==> src/rtl/relm_divider_seq.sv <==
// Sequential radix-4 restoring divider. It produces 2 quotient bits per cycle and supports
// signed/unsigned modes, divide-by-zero flagging and a start/busy/valid handshake.
module relm_divider_seq #(
    parameter int unsigned WD = 32,
    localparam int unsigned ITER = WD / 2
) (
    input  logic          clk,
    input  logic          rst,
    input  logic          start_in,
    input  logic          signed_in,
    input  logic [WD-1:0] n_in,
    input  logic [WD-1:0] d_in,
    output logic          busy_out,
    output logic          valid_out,
    output logic [WD-1:0] q_out,
    output logic [WD-1:0] r_out,
    output logic          dz_out
);

    localparam int unsigned CW = $clog2(ITER);
    localparam int unsigned RW = WD + 2;
    localparam int unsigned TW = WD + 4;
    localparam logic [CW-1:0] CntInit = CW'(ITER - 1);

    typedef enum logic [1:0] {StIdle, StIter, StFix} state_t;

    state_t        state_q, state_d;
    logic [WD-1:0] nsh_q, nsh_d;
    logic [RW-1:0] rem_q, rem_d;
    logic [RW-1:0] d1_q, d1_d, d2_q, d2_d, d3_q, d3_d;
    logic [WD-1:0] quo_q, quo_d;
    logic [CW-1:0] cnt_q, cnt_d;
    logic          negq_q, negq_d, negr_q, negr_d;
    logic [WD-1:0] nraw_q, nraw_d;
    logic          dz_q, dz_d;
    logic          valid_d, dzo_d;
    logic [WD-1:0] qo_d, ro_d;

    logic [WD-1:0] n_abs, d_abs, rem_lo;
    logic [TW-1:0] t_val;
    logic [RW-1:0] sub_val, rem_next;
    logic [1:0]    digit;

    assign n_abs  = (signed_in && n_in[WD-1]) ? -n_in : n_in;
    assign d_abs  = (signed_in && d_in[WD-1]) ? -d_in : d_in;
    assign rem_lo = rem_q[WD-1:0];

    // Digit selection: largest multiple of |d| not exceeding the shifted partial remainder.
    always_comb begin
        t_val = {rem_q, nsh_q[WD-1 -: 2]};
        if (t_val >= TW'(d3_q)) begin
            digit   = 2'd3;
            sub_val = d3_q;
        end else if (t_val >= TW'(d2_q)) begin
            digit   = 2'd2;
            sub_val = d2_q;
        end else if (t_val >= TW'(d1_q)) begin
            digit   = 2'd1;
            sub_val = d1_q;
        end else begin
            digit   = 2'd0;
            sub_val = '0;
        end
        rem_next = RW'(t_val - TW'(sub_val));
    end

    always_comb begin
        state_d = state_q;
        nsh_d   = nsh_q;
        rem_d   = rem_q;
        d1_d    = d1_q;
        d2_d    = d2_q;
        d3_d    = d3_q;
        quo_d   = quo_q;
        cnt_d   = cnt_q;
        negq_d  = negq_q;
        negr_d  = negr_q;
        nraw_d  = nraw_q;
        dz_d    = dz_q;
        valid_d = 1'b0;
        qo_d    = q_out;
        ro_d    = r_out;
        dzo_d   = dz_out;
        case (state_q)
            StIdle: begin
                if (start_in) begin
                    nsh_d   = n_abs;
                    rem_d   = '0;
                    d1_d    = RW'(d_abs);
                    d2_d    = RW'({d_abs, 1'b0});
                    d3_d    = RW'(d_abs) + RW'({d_abs, 1'b0});
                    quo_d   = '0;
                    cnt_d   = CntInit;
                    negq_d  = signed_in & (n_in[WD-1] ^ d_in[WD-1]);
                    negr_d  = signed_in & n_in[WD-1];
                    nraw_d  = n_in;
                    dz_d    = (d_in == '0);
                    state_d = StIter;
                end
            end
            StIter: begin
                nsh_d = nsh_q << 2;
                rem_d = rem_next;
                quo_d = {quo_q[WD-3:0], digit};
                if (cnt_q == '0) begin
                    state_d = StFix;
                end else begin
                    cnt_d = cnt_q - 1'b1;
                end
            end
            StFix: begin
                if (dz_q) begin
                    qo_d = '1;
                    ro_d = nraw_q;
                end else begin
                    qo_d = negq_q ? -quo_q : quo_q;
                    ro_d = negr_q ? -rem_lo : rem_lo;
                end
                dzo_d   = dz_q;
                valid_d = 1'b1;
                state_d = StIdle;
            end
            default: state_d = StIdle;
        endcase
    end

    always_ff @(posedge clk or posedge rst) begin
        if (rst) begin
            state_q   <= StIdle;
            nsh_q     <= '0;
            rem_q     <= '0;
            d1_q      <= '0;
            d2_q      <= '0;
            d3_q      <= '0;
            quo_q     <= '0;
            cnt_q     <= '0;
            negq_q    <= 1'b0;
            negr_q    <= 1'b0;
            nraw_q    <= '0;
            dz_q      <= 1'b0;
            valid_out <= 1'b0;
            q_out     <= '0;
            r_out     <= '0;
            dz_out    <= 1'b0;
        end else begin
            state_q   <= state_d;
            nsh_q     <= nsh_d;
            rem_q     <= rem_d;
            d1_q      <= d1_d;
            d2_q      <= d2_d;
            d3_q      <= d3_d;
            quo_q     <= quo_d;
            cnt_q     <= cnt_d;
            negq_q    <= negq_d;
            negr_q    <= negr_d;
            nraw_q    <= nraw_d;
            dz_q      <= dz_d;
            valid_out <= valid_d;
            q_out     <= qo_d;
            r_out     <= ro_d;
            dz_out    <= dzo_d;
        end
    end

    assign busy_out = (state_q != StIdle);

endmodule

==> config.mk <==
export PLATFORM = ihp-sg13g2
export DESIGN_NAME = relm_divider_seq
export DESIGN_NICKNAME = d
export VERILOG_FILES = /design/src/rtl/relm_divider_seq.sv
export SDC_FILE = /design/constraint.sdc
export NUM_CORES = 1
export LEC_CHECK = 0
export BUFFER_PORTS_ARGS = -buffer_cell sg13g2_buf_4
export CORE_AREA = 24 24 270 273
export CTS_CLUSTER_SIZE = 5
export DETAILED_ROUTE_END_ITERATION = 8
export DIE_AREA = 0 0 294 297
export MAX_ROUTING_LAYER = Metal4
export PLACE_DENSITY = 0.85
export SETUP_SLACK_MARGIN = 0.1
export SLEW_MARGIN = 5
export SYNTH_ARGS = -nofsm -noshare
export SYNTH_HDL_FRONTEND = slang
export SYNTH_SLANG_ARGS = --single-unit
==> constraint.sdc <==
create_clock -name clk -period 7.1 [get_ports clk]
set_input_delay 0.71 -clock clk [delete_from_list [all_inputs] [get_ports clk]]
set_output_delay 0.71 -clock clk [all_outputs]
set_load 0.005 [all_outputs]
==> metrics.yaml, run 1 <==
routing:
  detailroute.wirelength.metal4_um: 5180
  detail_route.wirelength.metal2_um: 37100
  routed_wire_length_per_instance_um: 28.5
  avgViaCountPerCell: 6.87
  detail_route.iter0.violations: 1359
  top_layer_used: "Metal4"
  drc_markers: 0
  vias: 18300
  metal3_length_um: 33800
  drtPass1Iterations: 5
  route.final.wire_length_um: 76100
  antenna_violating_nets_post_route: 0
global_routing:
  grt_antenna_before_repair: 0
  number_of_global_route_vias_before_repair: 17800
  grt_remaining_overflow: 0
  total_track_usage_pct: 15.5
  wire_length_of_the_first_global_routing_pass_um: 120000
  grt_max_degree: 9
clock_network:
  clock_latency_on_the_worst_skew_pair_ns: 0.34
  hold_buffer_count_at_cts: 0
  quantity_of_gates_resized_following_cts: 0
  tritoncts: "built"
  cts_post_setup_buffers_inserted: 0
  ctsLongestPathBuffers: 3
  clkSlewWorstSetupHoldPaths_ns: 0.03
  clockRootBuffer: "buf_8"
  cts_sinks: 270
  htree_levels: 3
  cts-buffers-inserted: 63
timing:
  finalSetupTns_ns: 0
  rsz0062_at_grt: "no"
  final-max-slew-violation-count: 0
  clock.fmax_ghz: 0.213
  finalHoldViolations: 0
  drv_fanout: 0
  worst_slew_pin_slew_ns: 0.719
  hold_ws_ns: 0.284
  fin_crit_sh_pct: 66.2
  max_slew_margin_pct: 71.3
  fin_skew_ns: 0.0124
  fin_crit_ns: 4.70
  timing.final.setup_violations: 0
synth:
  synth.area.top_cells: "dfrbpq_1, xnor2_1, o21ai_1"
  yosysWarnings: 1
  syn_area_per_cell_um2: 14.0
  yosys.area_share.xor_xnor_pct: 10.2
  net_count_of_the_mapped_netlist: 2624
  synthMuxAreaShare_pct: 2.08
  synth_top_cells_by_count: "dfrbpq_1, o21ai_1, nand2_1"
  ys.flop_type: "dfrbpq_1"
  synth_simple_gate_area_share_pct: 21.4
  post_synth_num_cell_types: 37
  synth_top_area_cell: "dfrbpq_1"
  synth_comb_area_leader: "simple AND/OR/NAND/NOR gates"
  post_synth_instance_area_mm2: 0.0358
  synth_compound_gate_area_share_pct: 17.9
  postSynthRegisterBits: 270
  yosysSeqAreaShare_pct: 37.0
  synth_cells: 2556
  synthDominantCellAreaShare_pct: 37.0
  yosysMostFrequentCell: "dfrbpq_1"
critical_path:
  worst_reg_to_reg_setup_slack_ns: 2.40
  critPathCaptureType: "register"
  crit_type: "register to register"
  critical_path_required_ns: 7.30
  crit_path_end: "rem_q[32]"
  timing.critical_path.fanout_max: 8
  cp-start-kind: "register"
  crit_path_start: "rem_q[19]"
  worst_r2r_endpoint: "rem_q[32]"
  timing.critical_path.arrival_ns: 4.90
  r2r_cell_count: 27
  timing.rr.start: "rem_q[19]"
floorplan:
  floorplan.io_pins: 135
  core_footprint_mm2: 0.0604
  die-area_mm2: 0.0873
  initial_core_util_pct: 59.2
  die_x_um: 294
  fp-row-count: 65
  num_tap_cells: 0
  die-height_um: 297
place:
  globalplace.congestion: 0.674
  dp_hpwl_um: 59100
  portBuffers: 134
min_path:
  min_path_type: "register to register"
run_status:
  run_status: "complete, no violations"
power_and_ir_drop:
  power_density_mw_per_mm2: 246
  p_leak_uw: 1.63
  ir_worst_vdd_uv: 5890
  finalPower_uw: 9570
flow_run:
  max-cap-violations: 0
finish:
  area.growth.synth_to_final_pct: 9.01
  nNetsFinal: 2737
  antenna_cells: 0
  post_route_cells_drive_above_1_share_pct: 8.84
  final_util_pct: 64.6
## stage by stage
stage	setup WS [ns]	instances	instance area, um^2
after detailed placement	2.40	2604	36200
after CTS	2.53	2669	39000
final	2.40	2669	39000
after global placement	2.54	2604	36200
after floorplan	1.62	2556	35800
after global routing	2.06	2669	39000
## layout make-up
class | count | area, um^2
flip-flops and latches | 270 | 13200
inverters | 177 | 965
multi-input cells | 1794 | 18400
repair buffers | 363 | 3610
clock buffers | 65 | 2750
fillers | 2892 | 21400
## state kept, by name (all words and copies together) (netlist names), 4 cells and up
signal,count
d3_q,34
nraw_q,32
q_out,32
nsh_q,32
d2_q,31
cnt_q,4
r_out,32
quo_q,32
rem_q,34
## critical path, stage by stage, from the launching register on
cell and delay (ns):
dfrbpq_1 0.21, buf_1 0.17, buf_1 0.20, nor2b_1 0.07, nor4_1 0.18, and4_1 0.20, nand4_1 0.21, a221oi_1 0.18
or2_1 0.21, nand4_1 0.23, a221oi_1 0.22, o21ai_1 0.10, a221oi_1 0.25, nor3_2 0.13, o21ai_1 0.17, a21oi_1 0.10
o21ai_1 0.15, nand3_1 0.33, a21oi_2 0.16, nor4_1 0.09, nor3_2 0.18, a21oi_2 0.10, nor4_1 0.22, nor4_2 0.12
a21oi_1 0.11, a21oi_2 0.07, xnor2_1 0.12, o21ai_1 0.10
## how the worst min path moves through the flow
stage	from	end	slack, ns	cells past startpoint
6_report	d2_q[11]	d2_q[11]	0.28	2
5_1_grt	r_out[22]	r_out[22]	0.30	2
4_1_cts	d2_q[11]	d2_q[11]	0.29	2
3_5_place_dp	r_out[0]	r_out[0]	0.28	2
3_3_place_gp	d2_q[11]	d2_q[11]	0.27	2
2_1_floorplan	nsh_q[27]	nsh_q[27]	0.26	2
## power breakdown
part           switching [uW]  total, uW  internal [uW]
clock                     532       1760           1230
sequential                488       3570           3080
combinational            2440       4250           1810
total                    3460       9570           6110
## metal layers
layer	vias to the layer above	GRT usage, %
Metal1	8953	-
Metal2	8535	27.4
Metal3	852	17.8
Metal4	0	0.626
Metal5	-	-
## cells by family (layout without fill, tap and decap cells)
kind of cell,after synthesis,count (layout)
multiplexers,41,41
AND/OR/NAND/NOR,876,876
AO/OA/AOI/OAI,627,627
XOR/XNOR,250,250
buffers and inverters,492,605
flip-flops,270,270
## placed cells by master (no fill, tap or decap)
cell type  instances
buf_8              9
nor2b_1           95
buf_4            134
nor4_1            37
a21o_1            31
nor2_2             4
buf_1            229
nand2b_1         109
xor2_1            77
nor2b_2            2
mux2_1            41
nor2_1           155
nand3_1           36
a21oi_2           10
nor3_1            39
and2_1            47
and4_1             5
nor4_2             4
a221oi_1          44
and3_1             5
or4_1             10
xnor2_1          173
or3_2              1
inv_1            176
dfrbpq_1         270
o21ai_1          254
or2_1             18
or3_1             12
nand4_1           27
buf_16            56
a22oi_1          163
nand3b_1           4
nor3_2            15
a21oi_1          125
inv_2              1
nand2_1          251
Power figures use the tool's default switching activity.
==> run 2, diff against run 1 <==
clock period = 4.35 ns   (was 7.1 ns; I/O delays follow)
==> run 2 against run 1 <==
Net effect:
- cell area grew 2.6%
- power grew 69%
- global-route usage grew 0.15 points
- cell count up 3.4%
- non-clock buffer count up 92
- core utilization rose by 1.7 points
==> metrics.yaml, run 2 (same netlist as run 1, synthesis figures left out) <==
run_status:
  run_status: "complete, no violations"
place:
  portBuffers: 134  # unchanged
  globalplace.congestion: 0.688  # +2.1%
  dp_hpwl_um: 60700  # +2.7%
  placed_cell_area_mm2: 0.0366  # +1.0%
finish:
  final_cell_mix: "buf_1, o21ai_1, nand2_1, dfrbpq_1, xnor2_1"
  final_util_pct: 66.2  # +1.7 points
  biggestRegsByFlops: "d3_q: 34 flops, rem_q: 34 flops"
  layout_commonest_cell: "buf_1"
  area.growth.synth_to_final_pct: 11.9
  design_area_mm2: 0.0400  # +2.6%
  post_route_cells_drive_above_1_share_pct: 11.3  # +2.4 points
  antenna_cells: 0  # unchanged
  nNetsFinal: 2829  # +3.4%
timing:
  timing.final.setup_violations: 0  # unchanged
  fin_crit_ns: 4.06  # -0.636 ns
  fin_crit_sh_pct: 93.4  # +27 points
  max_slew_margin_pct: 84.6  # +13 points
  clock.fmax_ghz: 0.246  # +16%
  worst_slew_pin_slew_ns: 0.385  # -0.333 ns
  fin_skew_ns: 0.0148  # +0.00236 ns
  final-max-slew-violation-count: 0  # unchanged
  finalHoldViolations: 0  # unchanged
  drv_fanout: 0  # unchanged
min_path:
  min_path_type: "register to register"
routing:
  routed_wire_length_per_instance_um: 28.7  # +0.86%
  drtPass1Iterations: 6  # +1
  vias: 19100  # +4.1%
  route.final.wire_length_um: 79400  # +4.3%
  drc_markers: 0  # unchanged
  antenna_violating_nets_post_route: 0  # unchanged
  detail_route.iter0.violations: 1673  # +23%
  avgViaCountPerCell: 6.92  # +0.66%
floorplan:
  core_footprint_mm2: 0.0604  # unchanged
  fp-row-count: 65  # unchanged
  die-height_um: 297  # unchanged
  die-area_mm2: 0.0873  # unchanged
  num_tap_cells: 0  # unchanged
  initial_core_util_pct: 59.2  # unchanged
  die_x_um: 294  # unchanged
  floorplan.io_pins: 135  # unchanged
critical_path:
  cp_slowest_stage_delay_ns: 0.25  # -0.08 ns
  timing.critical_path.fanout_max: 7  # -1
  cp-start-kind: "register"
  timing.critical_path.arrival_ns: 4.28  # -0.62 ns
  critPathTopFamily: "simple AND/OR/NAND/NOR gates"
  critPathCaptureType: "register"
  critical_path_required_ns: 4.57  # -2.73 ns
  crit_type: "register to register"
  critical_path.n_buffers_inverters: 5  # +3
  crit_slowest_cell: "dfrbpq_1"
power_and_ir_drop:
  p_leak_uw: 1.58  # -3.4%
  power_density_mw_per_mm2: 405  # +65%
  ir_worst_vdd_uv: 9300  # +58%
global_routing:
  grt_max_degree: 9  # unchanged
  total_track_usage_pct: 15.6  # +0.15 points
  grt_antenna_before_repair: 0  # unchanged
  wire_length_of_the_first_global_routing_pass_um: 121000  # +0.70%
  number_of_global_route_vias_before_repair: 17800  # +0.31%
  grt_remaining_overflow: 0  # unchanged
clock_network:
  cts-buffers-inserted: 63  # unchanged
  ctsLongestPathBuffers: 3  # unchanged
  clkSlewWorstSetupHoldPaths_ns: 0.03  # about the same
  cts_sinks: 270  # unchanged
  htree_levels: 3  # unchanged
  tritoncts: "built"
  clock_latency_on_the_worst_skew_pair_ns: 0.34  # about the same
  hold_buffer_count_at_cts: 0  # unchanged
  clockRootBuffer: "buf_8"
flow_run:
  max-cap-violations: 0  # unchanged
run 2: changes by cell type in the layout (fill, tap and decap cells not counted), sizes merged:
cell / before / now
buf: 428 / 520
run 2: final timing paths:
check | from | endpoint | slack [ns] | cells past startpoint
setup / recovery | rem_q[24] | rem_q[33] | 0.29 | 30
hold / removal | nsh_q[4] | nsh_q[4] | 0.29 | 2
setup reg to reg | rem_q[24] | rem_q[33] | 0.29 | 30
hold reg to reg | nsh_q[4] | nsh_q[4] | 0.29 | 2
max in group asynchronous | rst | q_out[24] | 2.70 | 7
min in group asynchronous | rst | r_out[22] | 0.38 | 2
run 2: repair_timing:
item	4_1_cts	5_1_grt
setup buffers	0	45
endpoints found under the setup margin	0	8
resized for setup	0	74
run 2: per-layer routing:
metal	wire length [um]	track usage (%)
Metal5	0	-
Metal4	6620	0.694
Metal3	34500	17.7
Metal2	38200	27.9
run 2: final cells by class:
class	count	area (um^2)
clock buffer	65	2750
fill	2845	20400
inverter	177	982
multi-input combinational	1794	18600
sequential	270	13300
timing repair buffer	455	4390
run 2: worst register-to-register path, delay by kind of cell (launching register included):
family          cells  stage delay (ns)
simple gates       14             1.84
compound gates     11             1.27
buf+inv             5             0.58
flops               1             0.25
run 2: where the power goes:
group          switching, uW  internal [uW]
Sequential               861           5040
Clock                    872           2000
Combinational           4190           3220
Total                   5930          10300
run 2: per-stage QoR:
step	hold slack (ns)	setup slack [ns]	instances	power [uW]	setup TNS (ns)
2_1_floorplan	0.263	0.669	2556	11300	0
4_1_cts	0.274	0.158	2716	15600	0
6_report	0.287	0.286	2761	16200	0
5_1_grt	0.258	-0.0381	2761	17000	-0.0619
3_3_place_gp	0.275	0.329	2651	12400	0
3_5_place_dp	0.278	0.173	2651	12700	0
==> run 3, diff against run 2 <==
MAX_ROUTING_LAYER = not set   (was Metal4)
==> run 3 against run 2 <==
Net effect:
- fmax shrank 0.66%
- global-route usage decreased by 4.3 points
- power decreased by 0.15%
- sequential share of layout area barely moved
- count of clock-buffer cells in the layout unchanged
- clock skew is 0.0052 ns higher
- non-clock buffer count shrank 4
- critical endpoint unchanged
==> metrics.yaml, run 3 (same netlist as run 1, synthesis figures left out) <==
finish:
  area.growth.synth_to_final_pct: 11.8  # about the same
  multi_input_area_mm2: 0.0186  # about the same
  post_route_cells_drive_above_1_share_pct: 11.3  # +0.053 points
  nNetsFinal: 2825  # -0.14%
  final_util_pct: 66.2  # about the same
  antenna_cells: 0  # unchanged
  layout_commonest_cell: "buf_1"
  biggestRegsByFlops: "d3_q: 34 flops, rem_q: 34 flops"
  seq_area_mm2: 0.0133  # about the same
  nFillCells: 2850  # +0.18%
  final_cell_mix: "buf_1, o21ai_1, nand2_1"
floorplan:
  die_x_um: 294  # unchanged
  fp-row-count: 65  # unchanged
  die-height_um: 297  # unchanged
  die-area_mm2: 0.0873  # unchanged
  core_footprint_mm2: 0.0604  # unchanged
  num_tap_cells: 0  # unchanged
  floorplan.io_pins: 135  # unchanged
  initial_core_util_pct: 59.2  # unchanged
global_routing:
  total_track_usage_pct: 11.3  # -4.3 points
  grt_max_degree: 9  # unchanged
  wire_length_of_the_first_global_routing_pass_um: 120000  # -0.23%
  grt_antenna_before_repair: 0  # unchanged
  grt_remaining_overflow: 0  # unchanged
  number_of_global_route_vias_before_repair: 17700  # -0.50%
place:
  globalplace.congestion: 0.551  # -20%
  dp_hpwl_um: 60700  # unchanged
  dp_worst_setup_slack_ns: 0.173  # unchanged
  portBuffers: 134  # unchanged
flow_run:
  max-cap-violations: 0  # unchanged
timing:
  timing.final.setup_violations: 0  # unchanged
  worst_slew_pin_slew_ns: 0.378  # -0.00701 ns
  finalHoldViolations: 0  # unchanged
  clock.fmax_ghz: 0.244  # -0.66%
  fin_skew_ns: 0.0200  # +0.00518 ns
  drv_fanout: 0  # unchanged
  hold_ws_ns: 0.286  # -0.000447 ns
  max_slew_margin_pct: 84.9  # +0.28 points
  fin_crit_ns: 4.09  # +0.0272 ns
  fin_crit_sh_pct: 94.1  # +0.62 points
  final-max-slew-violation-count: 0  # unchanged
  final_critical_path_setup_slack_ns: 0.258  # -0.0272 ns
routing:
  routed_wire_length_per_instance_um: 28.7  # about the same
  drtPass1Iterations: 5  # -1
  antenna_violating_nets_post_route: 0  # unchanged
  avgViaCountPerCell: 6.87  # -0.73%
  route.final.wire_length_um: 79200  # -0.17%
  detail_route.iter0.violations: 1779  # +6.3%
  vias: 18900  # -0.87%
  drc_markers: 0  # unchanged
clock_network:
  htree_levels: 3  # unchanged
  cts_sinks: 270  # unchanged
  clkSlewWorstSetupHoldPaths_ns: 0.03  # about the same
  ctsLongestPathBuffers: 3  # unchanged
  clockRootBuffer: "buf_8"
  clock_latency_on_the_worst_skew_pair_ns: 0.34  # about the same
  cts-buffers-inserted: 63  # unchanged
  tritoncts: "built"
power_and_ir_drop:
  ir_worst_vdd_uv: 9230  # -0.73%
  power_density_mw_per_mm2: 404  # about the same
  finalPower_uw: 16200  # -0.15%
  p_leak_uw: 1.58  # about the same
critical_path:
  timing.critical_path.arrival_ns: 4.31  # +0.03 ns
  timing.critical_path.fanout_max: 8  # +1
  cp-start-kind: "register"
  crit_path_start: "d2_q[29]"
  depth_of_the_critical_timing_path_with_buffers_and_inverters_included: 29  # -3.3%
  critical_path_required_ns: 4.57  # about the same
  crit_type: "register to register"
  critical_path.n_buffers_inverters: 5  # unchanged
  timing.rr.start: "d2_q[29]"
  critPathTopFamily: "simple AND/OR/NAND/NOR gates"
  r2r_cell_count: 29  # -3.3%
  cp_slowest_stage_delay_ns: 0.25  # about the same
  worst_reg_to_reg_setup_slack_ns: 0.26  # -0.03 ns
  crit_slowest_cell: "dfrbpq_1"
  crit_path_end: "rem_q[33]"
  critPathCaptureType: "register"
  worst_r2r_endpoint: "rem_q[33]"
run_status:
  run_status: "complete, no violations"
min_path:
  min_path_type: "register to register"
==> run 3: cell count changes in the layout (fill, tap and decap cells not counted) <==
cell	change
dfrbpq_2	+1
a21oi_2	-1
a21oi_1	+1
dfrbpq_1	-1
nor4_2	+1
buf_1	-4
nor4_1	-1
==> run 3: per-stage QoR <==
| stage | area (um^2) | setup TNS (ns) | std cells |
|---|---|---|---|
| 2_1_floorplan | 35800 | 0 | 2556 |
| 3_3_place_gp | 36600 | 0 | 2651 |
| 3_5_place_dp | 36600 | 0 | 2651 |
| 4_1_cts | 39300 | 0 | 2716 |
| 5_1_grt | 40000 | -0.0173 | 2757 |
| 6_report | 40000 | 0 | 2757 |
==> run 3: final cells by class <==
| type | instances | area share, % |
|---|---|---|
| Clock buffer | 65 | 6.89 |
| Inverter | 177 | 2.46 |
| Multi-Input combinational cell | 1794 | 46.6 |
| Sequential cell | 270 | 33.2 |
| Timing Repair Buffer | 451 | 10.9 |
==> run 3: how the worst min path moves through the flow <==
stage	slack [ns]	startpoint	endpoint	depth (start not counted)
after floorplan	0.26	nsh_q[27]	nsh_q[27]	2
after global placement	0.27	nsh_q[3]	nsh_q[3]	2
after detailed placement	0.28	nsh_q[27]	nsh_q[27]	2
after CTS	0.27	n_in[0]	nsh_q[0]	3
after global routing	0.26	n_in[0]	nsh_q[0]	3
final	0.29	nsh_q[4]	nsh_q[4]	2
==> run 3: tightest hold or removal path, stage by stage (launching register included) <==
cell and delay (ns):
dfrbpq_1 0.17, nand2_1 0.04, o21ai_1 0.04
==> run 3: layer usage <==
layer	routed length, um	track usage [%]	part of all wire (%)
Metal2	38100	28.0	48
Metal3	34400	17.7	43
Metal4	6590	0.607	8.3
Metal5	206	0.0396	0.26
==> run 3: timing repair <==
action | 4_1_cts | 5_1_grt
endpoints found under the hold margin | 0 | 0
setup endpoints to repair | 0 | 8
resized for setup | 0 | 75
setup buffers | 0 | 41
hold buffers | 0 | 0
==> run 3: power by group <==
| part | switching (uW) | internal [uW] | total (uW) |
|---|---|---|---|
| registers | 859 | 5040 | 5900 |
| logic | 4180 | 3220 | 7390 |
| clock network | 873 | 2000 | 2880 |
